File: src/rtl/fp_pkg.sv
// Shared types and field positions for the FP adder
// normalize/round/pack stage.
package fp_pkg;

  localparam int EXP_W  = 8;
  localparam int FRAC_W = 23;

  localparam logic [EXP_W-1:0] EXP_MAX = 8'hFF;

  localparam int MANT_W     = FRAC_W + 4;
  localparam int CARRY_BIT  = 26;
  localparam int HIDDEN_BIT = 25;
  localparam int FRAC_MSB   = 24;
  localparam int FRAC_LSB   = 2;
  localparam int GUARD_BIT  = 1;
  localparam int STICKY_BIT = 0;

  typedef enum logic [1:0] {
    IDLE,
    NORM,
    ROUND,
    DONE
  } norm_state_t;

  typedef struct packed {
    logic              sign;
    logic [EXP_W-1:0]  exponent;
    logic [FRAC_W-1:0] fraction;
  } fp32_t;

endpackage

File: src/rtl/fp_round.sv
// Round-to-nearest-even increment on a normalized
// or subnormal mantissa, with exponent fix-up.
module fp_round
  import fp_pkg::*;
(
  input  logic [MANT_W-1:0] mant,
  input  logic [EXP_W-1:0]  exp,
  output logic [FRAC_W-1:0] frac_out,
  output logic [EXP_W-1:0]  exp_out,
  output logic              ovf
);

  logic              up;
  logic [MANT_W-3:0] sum;
  logic [EXP_W-1:0]  exp_inc;

  assign up = mant[GUARD_BIT]
            & (mant[STICKY_BIT] | mant[FRAC_LSB]);

  assign sum = mant[CARRY_BIT:FRAC_LSB]
             + {{(MANT_W-3){1'b0}}, up};

  assign exp_inc = exp + 1'b1;

  always_comb begin
    frac_out = sum[FRAC_W-1:0];
    exp_out  = exp;
    ovf      = 1'b0;
    if (sum[MANT_W-3]) begin
      // increment rippled into the carry bit
      frac_out = sum[FRAC_W:1];
      exp_out  = exp_inc;
      if (exp_inc == EXP_MAX) begin
        ovf      = 1'b1;
        frac_out = '0;
      end
    end else if (exp == '0 && sum[FRAC_W]) begin
      exp_out = {{(EXP_W-1){1'b0}}, 1'b1};
    end
  end

endmodule

File: src/rtl/fp_normalizer.sv
// Normalize / round / pack stage of the FP adder:
// iterative shift FSM, RNE rounding, IEEE-754 packing.
module fp_normalizer #(
  parameter int EXP_W  = 8,
  parameter int FRAC_W = 23
) (
  input  logic                   clk,
  input  logic                   reset,
  input  logic                   inValid,
  output logic                   inReady,
  input  logic                   signIn,
  input  logic [EXP_W-1:0]       exponentIn,
  input  logic [FRAC_W+3:0]      mantissaIn,
  output logic                   outValid,
  input  logic                   outReady,
  output logic [EXP_W+FRAC_W:0]  result,
  output logic                   overflow,
  output logic                   zero
);

  import fp_pkg::norm_state_t;
  import fp_pkg::fp32_t;
  import fp_pkg::IDLE;
  import fp_pkg::NORM;
  import fp_pkg::ROUND;
  import fp_pkg::DONE;

  localparam int MW = FRAC_W + 4;
  localparam int CB = MW - 1;
  localparam int HB = MW - 2;

  localparam logic [EXP_W-1:0] EMAX = '1;
  localparam logic [EXP_W-1:0] EONE = 1;
  localparam logic [FRAC_W-1:0] FZERO = '0;

  norm_state_t state;
  fp32_t       res_q;

  logic              sign_q;
  logic [EXP_W-1:0]  exp_q;
  logic [MW-1:0]     mant_q;
  logic [EXP_W-1:0]  exp_inc;

  logic [FRAC_W-1:0] in_frac;
  logic [FRAC_W-1:0] nan_frac;

  logic [FRAC_W-1:0] rnd_frac;
  logic [EXP_W-1:0]  rnd_exp;
  logic              rnd_ovf;

  logic is_zero;
  logic do_carry;
  logic do_promo;
  logic do_shl;
  logic do_round;

  assign result  = res_q;
  assign exp_inc = exp_q + EONE;

  // any non-zero payload becomes a quiet NaN
  assign in_frac  = mantissaIn[FRAC_W+1:2];
  assign nan_frac = in_frac
                  | {(|in_frac), {(FRAC_W-1){1'b0}}};

  assign is_zero  = (mant_q == '0);
  assign do_carry = !is_zero && mant_q[CB];
  assign do_promo = !is_zero && !mant_q[CB]
                 && mant_q[HB] && exp_q == '0;
  assign do_shl   = !is_zero && !mant_q[CB]
                 && !mant_q[HB] && exp_q > EONE;
  assign do_round = !(is_zero || do_carry
                   || do_promo || do_shl);

  fp_round u_round (
    .mant     (mant_q),
    .exp      (exp_q),
    .frac_out (rnd_frac),
    .exp_out  (rnd_exp),
    .ovf      (rnd_ovf)
  );

  always_ff @(posedge clk) begin
    if (reset) begin
      state    <= IDLE;
      inReady  <= 1'b0;
      outValid <= 1'b0;
      res_q    <= '0;
      overflow <= 1'b0;
      zero     <= 1'b0;
      sign_q   <= 1'b0;
      exp_q    <= '0;
      mant_q   <= '0;
    end else begin
      unique case (state)
        IDLE: begin
          inReady <= 1'b1;
          if (inValid && inReady) begin
            inReady <= 1'b0;
            sign_q  <= signIn;
            exp_q   <= exponentIn;
            mant_q  <= mantissaIn;
            if (exponentIn == EMAX) begin
              res_q    <= {signIn, EMAX, nan_frac};
              overflow <= 1'b0;
              zero     <= 1'b0;
              outValid <= 1'b1;
              state    <= DONE;
            end else begin
              state <= NORM;
            end
          end
        end
        NORM: begin
          unique case (1'b1)
            is_zero: begin
              res_q    <= {sign_q, {EXP_W{1'b0}}, FZERO};
              overflow <= 1'b0;
              zero     <= 1'b1;
              outValid <= 1'b1;
              state    <= DONE;
            end
            do_carry: begin
              mant_q <= {1'b0, mant_q[MW-1:2],
                         mant_q[1] | mant_q[0]};
              exp_q  <= exp_inc;
              if (exp_inc == EMAX) begin
                res_q    <= {sign_q, EMAX, FZERO};
                overflow <= 1'b1;
                zero     <= 1'b0;
                outValid <= 1'b1;
                state    <= DONE;
              end
            end
            do_promo: begin
              exp_q <= EONE;
            end
            do_shl: begin
              mant_q <= {mant_q[MW-2:0], 1'b0};
              exp_q  <= exp_q - EONE;
            end
            do_round: begin
              if (!mant_q[HB]) exp_q <= '0;
              state <= ROUND;
            end
          endcase
        end
        ROUND: begin
          res_q    <= {sign_q, rnd_exp, rnd_frac};
          overflow <= rnd_ovf;
          zero     <= (rnd_exp == '0)
                   && (rnd_frac == FZERO);
          outValid <= 1'b1;
          state    <= DONE;
        end
        DONE: begin
          if (outReady) begin
            outValid <= 1'b0;
            inReady  <= 1'b1;
            state    <= IDLE;
          end
        end
      endcase
    end
  end

endmodule

File: config.mk
export PLATFORM = asap7
export DESIGN_NAME = fp_normalizer
export DESIGN_NICKNAME = d
export VERILOG_FILES = /design/src/rtl/fp_pkg.sv /design/src/rtl/fp_round.sv /design/src/rtl/fp_normalizer.sv
export SDC_FILE = /design/constraint.sdc
export NUM_CORES = 1
export LEC_CHECK = 0
export BUFFER_PORTS_ARGS = -buffer_cell BUFx2_ASAP7_75t_R
export CORE_MARGIN = 2
export CORE_UTILIZATION = 41
export CORNER = TC
export CTS_CLUSTER_SIZE = 24
export DETAILED_ROUTE_END_ITERATION = 8
export HOLD_SLACK_MARGIN = 15.0
export PLACE_DENSITY = 0.71
export SLEW_MARGIN = 20
export SYNTH_ARGS = -nofsm -noshare
export SYNTH_HDL_FRONTEND = slang
export SYNTH_SLANG_ARGS = --single-unit
File: constraint.sdc
# times in ps, capacitances in fF
create_clock -name clk -period 720 [get_ports clk]
set_clock_uncertainty 5 [all_clocks]
set_input_delay 108 -clock clk [delete_from_list [all_inputs] [get_ports clk]]
set_output_delay 108 -clock clk [all_outputs]
set_load 2 [all_outputs]
After elaboration in Yosys (flattened, before gate mapping)
Cells that the tools add are included.
{ "word_totals": {"register_bits": 74, "inputBits": 40, "elab_cells": 105} }
{ "classes": {"eq_ne": 14, "reduce_logical": 32, "bitwise": 4, "add_sub_neg": 3, "order_cmp": 1, "muxes": 40} }
{ "op_table": {"columns": ["op", "n"], "rows": [
  ["27-bit one-hot mux with 2 select lines", 2],
  ["32-bit two-way mux", 3],
  ["32-bit one-hot mux with 3 select lines", 1],
  ["32-bit one-hot mux with 2 select lines", 1],
  ["23-bit two-way mux", 2],
  ["8-bit two-way mux", 4],
  ["8-bit one-hot mux with 4 select lines", 1],
  ["27-bit zero test", 1],
  ["27-bit two-way mux", 1],
  ["25-bit by 1-bit adder with 25-bit output", 1],
  ["23-bit zero test", 1],
  ["23-bit bitwise OR", 1],
  ["23-bit OR reduction", 1],
  ["8-bit == test (second input constant)", 2],
  ["8-bit zero test", 2],
  ["8-bit one-hot mux with 2 select lines", 1],
  ["3-bit inequality test (second input constant)", 4],
  ["1-bit two-way mux", 11],
  ["5-bit AND reduction", 2],
  ["1-bit logical AND", 9],
  ["8-bit by 1-bit adder with 8-bit output (second input constant)", 1],
  ["8-bit by 1-bit > comparator with 1-bit output (second input constant)", 1],
  ["2-bit two-way mux", 4],
  ["1-bit one-hot mux with 2 select lines", 4],
  ["other kinds (20)", 33]
]} }

Longest topological paths before layout
Gate-level depths: netlist of run 1.
{ "depth": {"ltp_word": 10, "mapped_depth": 11, "mapped_depth_nobuf": 8} }

Modules after synthesis
Synthesis of run 1 repeated with hierarchy kept, for this count alone.
{ "unflattened": {"cells_unflattened": 782, "hier_area_um2": 90.819} }
{ "modules_own_cells": {"columns": ["module", "n_inst", "cells_per_inst", "area_per_inst_um2"], "rows": [
  ["fp_normalizer", 1, 599, 71.150],
  ["fp_round", 1, 183, 19.668]
]} }

Least setup slack after synthesis of run 1
No wires, ideal clock.
{ "synth_timing": {"path_kind": "flip-flop to flip-flop", "start": "reg mant_q[4]", "end": "reg zero", "required_ps": 695.3, "path_stages_with_launch": 11, "path_buffers": 2, "arrival_ps": 389.9, "synth_period_minus_slack_ps": 414.7, "slack_ps": 305.3, "path_cell_list": "DFFHQNx1 > BUFx6f > OR5x1 > BUFx6f > OR4x1 > OR3x1 > XNOR2x1 > OR5x1 > AOI22x1 > AND4x1 > AO31x2"} }
{ "synth_between": {"elab_chain_cells": 7, "word_cells_on_any_way": 17, "classes_between": "add/sub: 1; eq/ne: 2; mux: 6; reduce/logical: 8"} }
{ "synth_rtl": {"columns": ["item", "line_no", "source"], "rows": [
  ["start: declaration", "fp_normalizer.sv:41", "logic [MW-1:0] mant_q;"],
  ["start signal: assignment", "fp_normalizer.sv:101", "mant_q <= mantissaIn;"],
  ["start signal: assignment", "fp_normalizer.sv:123", "mant_q <= {1'b0, mant_q[MW-1:2],"],
  ["start signal: assignment", "fp_normalizer.sv:138", "mant_q <= {mant_q[MW-2:0], 1'b0};"],
  ["25-bit by 1-bit adder with 25-bit output", "fp_round.sv:21", "+ {{(MANT_W-3){1'b0}}, up};"],
  ["1-bit logical AND", "fp_round.sv:37", "end else if (exp == '0 && sum[FRAC_W]) begin"],
  ["8-bit two-way mux", "fp_round.sv:37", null],
  ["8-bit two-way mux", "fp_round.sv:29", "if (sum[MANT_W-3]) begin"],
  ["8-bit zero test", "fp_normalizer.sv:150", "zero <= (rnd_exp == '0)"],
  ["1-bit logical AND", "fp_normalizer.sv:151", "&& (rnd_frac == FZERO);"],
  ["1-bit one-hot mux with 3 select lines", "fp_normalizer.sv:94", "unique case (state)"],
  ["end signal: assignment", "fp_normalizer.sv:150", null],
  ["end: declaration", "fp_normalizer.sv:18", "output logic zero"]
]} }
Several ways; a longest one is shown, not always the timed one.
A chain may end at the register's enable or synchronous reset.

Final worst setup path of run 1
{ "layout_timing": {"start": "reg mant_q[8]", "end": "reg res_q, in the netlist result[7]"} }
{ "layout_between": {"elab_chain_cells": 5, "word_cells_on_any_way": 11, "classes_between": "add/sub: 1; eq/ne: 2; mux: 4; reduce/logical: 4"} }
{ "layout_rtl": {"columns": ["item", "line_no", "source"], "rows": [
  ["parallel branches: the longest is 5 deep, another holds 25-bit by 1-bit adder with 25-bit output", null, null],
  ["end signal: assignment", "fp_normalizer.sv:103", "res_q <= {signIn, EMAX, nan_frac};"],
  ["end signal: assignment", "fp_normalizer.sv:116", "res_q <= {sign_q, {EXP_W{1'b0}}, FZERO};"],
  ["end signal: assignment", "fp_normalizer.sv:127", "res_q <= {sign_q, EMAX, FZERO};"],
  ["end: declaration", "fp_normalizer.sv:37", "fp32_t res_q;"]
]} }
Several ways; the timed one is not identified.

==> results.sh, run 1 <==
export IMPL_outcome="finished, final reports clean"
export IMPL_critPathArrivalTime_ps=572
export IMPL_grt_max_degree=58
export IMPL_required_ps=775
export IMPL_cts_setup_buffers=0
export IMPL_htree_levels=3
export IMPL_synth_top_area_frac=0.253
export IMPL_place_ws_ps=214
export IMPL_dpl_hpwl_mm=1.70
export IMPL_netlist_instances=732
export IMPL_nets=796
export IMPL_coreArea_um2=202
export IMPL_fillCellCount=1085
export IMPL_clk_pin_slew_ps=23
export IMPL_multiInputGateArea_um2=55.1
export IMPL_antenna_cells=0
export IMPL_port_buffers=75
export IMPL_clock_path_buffers=2
export IMPL_wl_per_cell_um=2.62
export IMPL_timing_rr_end="result[7]$_SDFFE_PP0P_"
export IMPL_synthDistinctLibCells=34
export IMPL_final_core_util=0.449
export IMPL_setup_worst_path_start="mant_q[8]$_SDFFE_PP0P_"
export IMPL_finalHoldViolations=0
export IMPL_whs_path_depth=1
export IMPL_async_flop_share=0
export IMPL_worst_slack_ps=203
export IMPL_place_inst=849
export IMPL_power_density_nw_per_um2=10900
export IMPL_critPathKind="reg -> reg"
export IMPL_seq_area_frac_synth=0.253
export IMPL_fin_cells=864
export IMPL_via_per_inst=8.41
export IMPL_final_area_um2=90.5
export IMPL_grtUsageTotal=0.0775
export IMPL_cts_sinks=74
export IMPL_vias=7267
export IMPL_synthesis_area_um2=85.2
export IMPL_fin_crit_ps=517
export IMPL_r2r_cells=8
export IMPL_syn2layout_area_growth_pct=6.23
export IMPL_power_leakage_nw=77.1
export IMPL_grt_busiest_layer="M2"
export IMPL_rsz0062_at_grt="false"
export IMPL_cts_tree="done"
export IMPL_ios=76
export IMPL_crit_path_max_fanout=23
export IMPL_grt_pass1_vias=6236
export IMPL_drv_cap=0
export IMPL_maxSlewHeadroom=0.334
export IMPL_synth_flop_cell="DFFHQNx1"
export IMPL_drt_iter0_drc=242
export IMPL_cts_buffers=9
export IMPL_min_delay_start="overflow$_SDFFE_PP0P_"
export IMPL_rows=52
export IMPL_gp_congestion=0.605
export IMPL_ant_nets=0
export IMPL_die_area_um2=339
export IMPL_fp_dieH_um=18.4
export IMPL_grt_pass1_wl_mm=3.43
export IMPL_clock_latency_ps=65
export IMPL_routed_wl_mm=2.26
export IMPL_hp_class="reg -> reg"
export IMPL_yosys_warnings=1
export IMPL_worstSetupEndpointType="register"
export IMPL_fin_setup_tns_ps=0
export IMPL_post_cts_resize_count=0
export IMPL_place_area_um2=88.9
export IMPL_gr_usage_m3=0.138
export IMPL_synth_area_top_cells="DFFHQNx1, OA211x2, OR3x1"
export IMPL_slew_violations=0
export IMPL_tightestPinTransition_ps=213
export IMPL_grt_use_m4=0.0250
export IMPL_syn_nets=772
export IMPL_die_x_um=18.4
export IMPL_setup_viol=0
export IMPL_register_area_um2=21.6
export IMPL_max_freq_mhz=1930
export IMPL_yosysTopAreaCell="DFFHQNx1"
export IMPL_cts_root_buf="BUFx4"
export IMPL_fin_crit_sh=0.719
export IMPL_drive_above_1_share=0.370
export IMPL_start_util=0.423
export IMPL_first_pass_iters=4
export IMPL_cts_hold_buffers=0
export IMPL_startpoint_type="register"
export IMPL_grt_overflow=0
export IMPL_synth_seq_cells=74
export IMPL_power_uw=988
export IMPL_max_vdd_ir_drop_mv=3.79
export IMPL_reg2reg_slack_ps=203
export IMPL_syn_mean_instance_area_um2=0.116
export IMPL_drc_errors=0
export IMPL_grt_m2_usage=0.192
export IMPL_whs_ps=53.9
export IMPL_crit_end="result[7]$_SDFFE_PP0P_"
export IMPL_r2r_start="mant_q[8]$_SDFFE_PP0P_"
==> per-layer routing <==
metal	routed length, um	up-vias
M7	0	-
M6	6	0
M5	75	5
M4	327	62
M3	989	577
M2	863	3903
M1	-	2720
==> cell families (layout without fill, tap and decap cells) <==
| kind of cell | Yosys count | count (layout) | synth area share |
|---|---|---|---|
| buf+inv | 142 | 170 | 0.100 |
| flops | 74 | 74 | 0.253 |
| simple gates | 248 | 248 | 0.266 |
| compound gates | 243 | 243 | 0.334 |
| xor+xnor | 25 | 25 | 0.0472 |
==> cell usage after synthesis, types with 14 or more instances <==
cell / count
AOI21x1: 14
AND3x1: 28
AND4x1: 17
OA211x2: 87
NAND2x1: 45
DFFHQNx1: 74
OR3x1: 61
OR2x2: 14
AO221x1: 24
INVx1: 75
AND2x2: 34
XNOR2x2: 20
BUFx2: 58
OA21x2: 23
NOR2x1: 19
OR4x1: 18
AO21x1: 44
OAI21x1: 17
==> worst min path at each step <==
stage / endpoint / slack, ps
after floorplan: result[14]$_SDFFE_PP0P_ / 51
after global placement: result[31]$_SDFFE_PP0P_ / 53
after detailed placement: overflow$_SDFFE_PP0P_ / 54
after CTS: result[31]$_SDFFE_PP0P_ / 54
after global routing: result[31]$_SDFFE_PP0P_ / 56
final: overflow$_SDFFE_PP0P_ / 54
==> layout by cell type (no fill, tap or decap), types with 3 or more instances in the layout <==
cell | synthesis | layout
AND4x1 | 17 | 17
INVx1 | 75 | 75
BUFx2 | 58 | 76
AO32x1 | 12 | 12
AO221x1 | 24 | 24
AOI22x1 | 3 | 3
OA21x2 | 23 | 23
OR5x1 | 6 | 6
AOI21x1 | 14 | 14
BUFx4 | 0 | 9
BUFx4f | 0 | 3
AND2x2 | 34 | 34
AND5x1 | 3 | 3
AND3x1 | 28 | 28
XOR2x2 | 4 | 4
OAI21x1 | 17 | 17
AOI211x1 | 8 | 8
AO21x1 | 44 | 44
XNOR2x2 | 20 | 20
NAND2x1 | 45 | 45
OA211x2 | 87 | 87
OR3x1 | 61 | 61
DFFHQNx1 | 74 | 74
OR4x1 | 18 | 18
BUFx3 | 5 | 5
OR2x2 | 14 | 14
NOR2x1 | 19 | 19
AO22x1 | 5 | 5
==> worst max-delay path, stage by stage, from the launching register on <==
cell      delay [ps]
DFFHQNx1          91
OR3x2             60
OR4x1             71
OAI21x1           64
NAND2x1           71
AO32x1            55
AO22x1            27
AO221x1           27
OA211x2           35
==> report_power, final <==
part           internal (mW)  switching [mW]
clock                 0.0377          0.0418
sequential             0.213          0.0725
combinational          0.306           0.317
total                  0.556           0.431
==> cell type report <==
class	count	area share
tap	104	0.0335
clock buffer	14	0.0171
multi-input combinational	516	0.609
clock inverter	1	0.000805
sequential	74	0.238
timing repair buffer	80	0.0652
inverter	75	0.0362
==> flip-flops by register name, summed over array words and instances, names as in the netlist <==
name      count
result       32
mant_q       27
exp_q         8
state         2
inReady       1
outValid      1
overflow      1
sign_q        1
zero          1
Power figures use the tool's default switching activity.
==> run 2: changes to the inputs <==
Clock period 720 ps to 500 ps, I/O delays scaled along.
==> run 2 against run 1 <==
Net effect:
- routed wire length about the same
- sequential cell count unchanged
- sequential power up 30%
- die area unchanged
- combinational power up 55%
- worst hold slack worse by 19 ps
- largest power group unchanged
==> results.sh, run 2 (synthesis results as in run 1) <==
export IMPL_outcome="finished, final reports clean"
export IMPL_grt_pass1_vias=6206
export IMPL_routed_wl_mm=2.26
export IMPL_crit_path_max_fanout=19
export IMPL_fin_cells=884
export IMPL_syn2layout_area_growth_pct=8.50
export IMPL_whs_path_depth=3
export IMPL_cts_setup_buffers=0
export IMPL_startpoint_type="register"
export IMPL_wl_m3_um=965
export IMPL_final_area_um2=92.5
export IMPL_cp_slowest_cell="DFFHQNx1"
export IMPL_largest_reg_flops=32
export IMPL_whs_endpoint="state[1]$_SDFFE_PP0P_"
export IMPL_rsz0062_at_grt="false"
export IMPL_fillCellCount=1058
export IMPL_gp_congestion=0.601
export IMPL_rows=52
export IMPL_cts_root_buf="BUFx4"
export IMPL_fp_dieH_um=18.4
export IMPL_min_delay_start="outReady"
export IMPL_drc_errors=0
export IMPL_wl_per_cell_um=2.56
export IMPL_place_inst=868
export IMPL_path_cells="OR3x2 -> OR4x1 -> OAI21x1 -> AND2x2 -> AOI211x1 -> OA211x2 -> AND3x1 -> AO31x2"
export IMPL_die_area_um2=339
export IMPL_die_x_um=18.4
export IMPL_r2r_cells=8
export IMPL_required_ps=556
export IMPL_grt_overflow=0
export IMPL_coreArea_um2=202
export IMPL_r2r_start="mant_q[9]$_SDFFE_PP0P_"
export IMPL_wl_m2_um=880
export IMPL_fin_crit_ps=467
export IMPL_htree_levels=3
export IMPL_start_util=0.423
export IMPL_dpl_hpwl_mm=1.75
export IMPL_final_core_util=0.459
export IMPL_timing_rr_end="zero$_SDFFE_PP0P_"
export IMPL_finalHoldViolations=0
export IMPL_hp_class="in -> reg"
export IMPL_antenna_cells=0
export IMPL_reg2reg_slack_ps=33
export IMPL_max_freq_mhz=2140
export IMPL_ant_nets=0
export IMPL_grtUsageTotal=0.0774
export IMPL_register_area_um2=21.6
export IMPL_via_per_inst=8.34
export IMPL_slowest_delay_ps=71
export IMPL_clk_pin_slew_ps=24
export IMPL_slew_violations=0
export IMPL_place_area_um2=90.6
export IMPL_cts_sinks=74
export IMPL_cts_buffers=9
export IMPL_port_buffers=75
export IMPL_cts_tree="done"
export IMPL_tightestPinTransition_ps=157
export IMPL_clock_path_buffers=2
export IMPL_clock_latency_ps=64
export IMPL_multiInputGateArea_um2=55.2
export IMPL_nets=815
export IMPL_setup_viol=0
export IMPL_ios=76
export IMPL_route_m4_wl_um=321
export IMPL_final_cell_mix="OA211x2, INVx1, BUFx2"
export IMPL_final_common_cell="OA211x2"
export IMPL_power_leakage_nw=80.4
export IMPL_drt_iter0_drc=250
export IMPL_fin_crit_sh=0.934
export IMPL_max_vdd_ir_drop_mv=4.39
export IMPL_grt_max_degree=36
export IMPL_first_pass_iters=4
export IMPL_grt_pass1_wl_mm=3.43
export IMPL_power_density_nw_per_um2=15700
export IMPL_critPathArrivalTime_ps=523
export IMPL_whs_ps=34.4
export IMPL_maxSlewHeadroom=0.509
export IMPL_critPathKind="reg -> reg"
export IMPL_worstSetupEndpointType="register"
export IMPL_fin_setup_tns_ps=0
export IMPL_vias=7375
export IMPL_drv_cap=0
export IMPL_drive_above_1_share=0.387
run 2: changes by cell type in the layout (fill, tap and decap cells not counted), sizes merged:
| cell | delta |
|---|---|
| BUF | +18 |
| INV | +2 |
run 2: where the power goes:
group | internal, mW | switching [mW] | total [mW]
combinational | 0.462 | 0.501 | 0.963
sequential | 0.306 | 0.0657 | 0.371
clock | 0.0586 | 0.0621 | 0.121
total | 0.826 | 0.629 | 1.46
run 2: critical path: cells and delay by family, from the launching register on:
kind / cells / cell delay [ps]
AO/OA/AOI/OAI: 4 / 177
AND/OR/NAND/NOR: 4 / 206
flip-flops: 1 / 71
run 2: cell type report:
| type | count | area share |
|---|---|---|
| Timing Repair Buffer | 99 | 0.0825 |
| Tap cell | 104 | 0.0328 |
| Clock buffer | 13 | 0.0169 |
| Inverter | 75 | 0.0355 |
| Multi-Input combinational cell | 516 | 0.597 |
| Sequential cell | 74 | 0.233 |
| Clock inverter | 3 | 0.00237 |
run 2: stage by stage:
step           setup WS, ps  power [mW]
2_1_floorplan          85.3        1.22
3_3_place_gp           24.9        1.33
3_5_place_dp           20.6        1.33
4_1_cts                16.3        1.45
5_1_grt                22.7        1.51
6_report               33.0        1.46
run 2: worst max path at each step:
stage / slack, ps / to / depth (start not counted) / from
4_1_cts: 16 / result[7]$_SDFFE_PP0P_ / 8 / mant_q[9]$_SDFFE_PP0P_
3_3_place_gp: 25 / zero$_SDFFE_PP0P_ / 8 / mant_q[9]$_SDFFE_PP0P_
5_1_grt: 23 / zero$_SDFFE_PP0P_ / 8 / mant_q[9]$_SDFFE_PP0P_
3_5_place_dp: 21 / zero$_SDFFE_PP0P_ / 8 / mant_q[9]$_SDFFE_PP0P_
2_1_floorplan: 85 / zero$_SDFFE_PP0P_ / 10 / mant_q[4]$_SDFFE_PP0P_
6_report: 33 / zero$_SDFFE_PP0P_ / 8 / mant_q[9]$_SDFFE_PP0P_
run 2: what timing repair did:
item	4_1_cts	5_1_grt
hold buffers	0	0
resized for setup	0	1
setup endpoints to repair	0	1
run 2: metal layers:
layer,up-vias,global-route usage,part of all wire
M3,611,0.135,0.43
M1,2757,-,-
M6,2,0,0.00088
M5,3,0.0255,0.040
M4,75,0.0223,0.14
M2,3927,0.197,0.39
M7,-,0,0
==> run 3: changes to the inputs <==
Settings changed: MAX_ROUTING_LAYER set to M5.
==> run 3 against run 2 <==
Net effect:
- global-route usage up 2.4 points
- sequential cell count unchanged
- power down 0.33%
- register-to-register slack about the same
- setup slack worse by 0.26 ps
- largest cell class unchanged
==> results.sh, run 3 (synthesis results as in run 1) <==
export IMPL_path_cells="OR3x2 -> OR4x1 -> OAI21x1 -> AND2x2 -> AOI211x1 -> OA211x2 -> AND3x1 -> AO31x2"
export IMPL_routed_wl_mm=2.29
export IMPL_drc_errors=0
export IMPL_cts_root_buf="BUFx4"
export IMPL_slowest_delay_ps=71
export IMPL_slew_violations=0
export IMPL_critPathKind="reg -> reg"
export IMPL_fp_dieH_um=18.4
export IMPL_timing_critical_path_max_delay_family="simple AND/OR/NAND/NOR gates"
export IMPL_largest_reg_flops=32
export IMPL_grt_max_degree=36
export IMPL_max_vdd_ir_drop_mv=4.03
export IMPL_worstSetupEndpointType="register"
export IMPL_grt_pass1_vias=6241
export IMPL_syn2layout_area_growth_pct=8.31
export IMPL_cts_setup_buffers=0
export IMPL_startpoint_type="register"
export IMPL_first_pass_iters=4
export IMPL_critPathBufInv=0
export IMPL_post_cts_resize_count=0
export IMPL_via_per_inst=8.34
export IMPL_fin_setup_tns_ps=0
export IMPL_drv_cap=0
export IMPL_cts_tree="done"
export IMPL_dpl_hpwl_mm=1.76
export IMPL_ios=76
export IMPL_hp_class="in -> reg"
export IMPL_min_delay_start="outReady"
export IMPL_fin_cells=883
export IMPL_fin_crit_ps=467
export IMPL_clock_path_buffers=2
export IMPL_clk_pin_slew_ps=23
export IMPL_grt_overflow=0
export IMPL_rows=52
export IMPL_final_cell_mix="OA211x2, BUFx2, INVx1"
export IMPL_cts_buffers=9
export IMPL_port_buffers=75
export IMPL_final_common_cell="OA211x2"
export IMPL_gp_congestion=0.647
export IMPL_wl_per_cell_um=2.60
export IMPL_tightestPinTransition_ps=162
export IMPL_setup_viol=0
export IMPL_place_inst=868
export IMPL_register_area_um2=21.6
export IMPL_grtUsageTotal=0.102
export IMPL_die_area_um2=339
export IMPL_drt_iter0_drc=218
export IMPL_htree_levels=3
export IMPL_fin_crit_sh=0.934
export IMPL_multiInputGateArea_um2=55.2
export IMPL_start_util=0.423
export IMPL_antenna_cells=0
export IMPL_outcome="finished, final reports clean"
export IMPL_drive_above_1_share=0.386
export IMPL_cts_sinks=74
export IMPL_ant_nets=0
export IMPL_crit_path_max_fanout=19
export IMPL_maxSlewHeadroom=0.495
export IMPL_required_ps=556
export IMPL_clock_latency_ps=65
export IMPL_final_core_util=0.458
export IMPL_max_freq_mhz=2140
export IMPL_power_density_nw_per_um2=15700
export IMPL_grt_pass1_wl_mm=3.46
export IMPL_finalHoldViolations=0
export IMPL_nets=815
export IMPL_power_leakage_nw=80.1
export IMPL_coreArea_um2=202
export IMPL_fillCellCount=1082
export IMPL_cp_slowest_cell="DFFHQNx1"
export IMPL_critPathArrivalTime_ps=523
export IMPL_die_x_um=18.4
export IMPL_cts_hold_buffers=0
export IMPL_rsz0062_at_grt="false"
export IMPL_vias=7365
export IMPL_setup_worst_path_start="mant_q[9]$_SDFFE_PP0P_"
export IMPL_r2r_start="mant_q[9]$_SDFFE_PP0P_"
## run 3: layout make-up
type / instances / share of cell area
multi-input cells: 516 / 0.598
flip-flops and latches: 74 / 0.234
repair buffers: 99 / 0.0826
inverters: 75 / 0.0355
well taps: 104 / 0.0329
clock buffers: 14 / 0.0167
clock inverters: 1 / 0.000790
## run 3: final timing paths
kind	endpoint	slack, ps	cells past startpoint
min reg2reg	result[14]$_SDFFE_PP0P_	55	1
min	state[1]$_SDFFE_PP0P_	35	3
max	zero$_SDFFE_PP0P_	33	8
max reg2reg	zero$_SDFFE_PP0P_	33	8
## run 3: metal layers
layer | wire (um) | part of all wire | vias to the layer above | track usage
M7 | 0 | 0 | - | -
M6 | 0 | 0 | 0 | -
M2 | 889 | 0.39 | 3934 | 0.197
M5 | 84 | 0.037 | 0 | 0.0242
M1 | - | - | 2757 | -
M4 | 335 | 0.15 | 71 | 0.0238
M3 | 984 | 0.43 | 603 | 0.138
## run 3: where the power goes
group,internal (mW),switching (mW),leakage (nW)
clock network,0.0543,0.0602,1.94
registers,0.306,0.0664,16.6
logic,0.462,0.502,61.6
## run 3: per-stage QoR
stage / power [mW] / worst slack, ps / instance area, um2 / hold WS [ps]
global route: 1.50 / 22.3 / 92.3 / 30.3
CTS: 1.44 / 15.9 / 92.2 / 32.8
finish: 1.45 / 32.8 / 92.3 / 34.5
detailed placement: 1.33 / 21.3 / 90.6 / 54.9
global placement: 1.33 / 24.3 / 90.6 / 53.6
floorplan: 1.22 / 85.3 / 85.2 / 51.4
## run 3: tightest hold or removal path: stages
cell     delay (ps)
BUFx2            15
OR3x1            19
AOI21x1          10
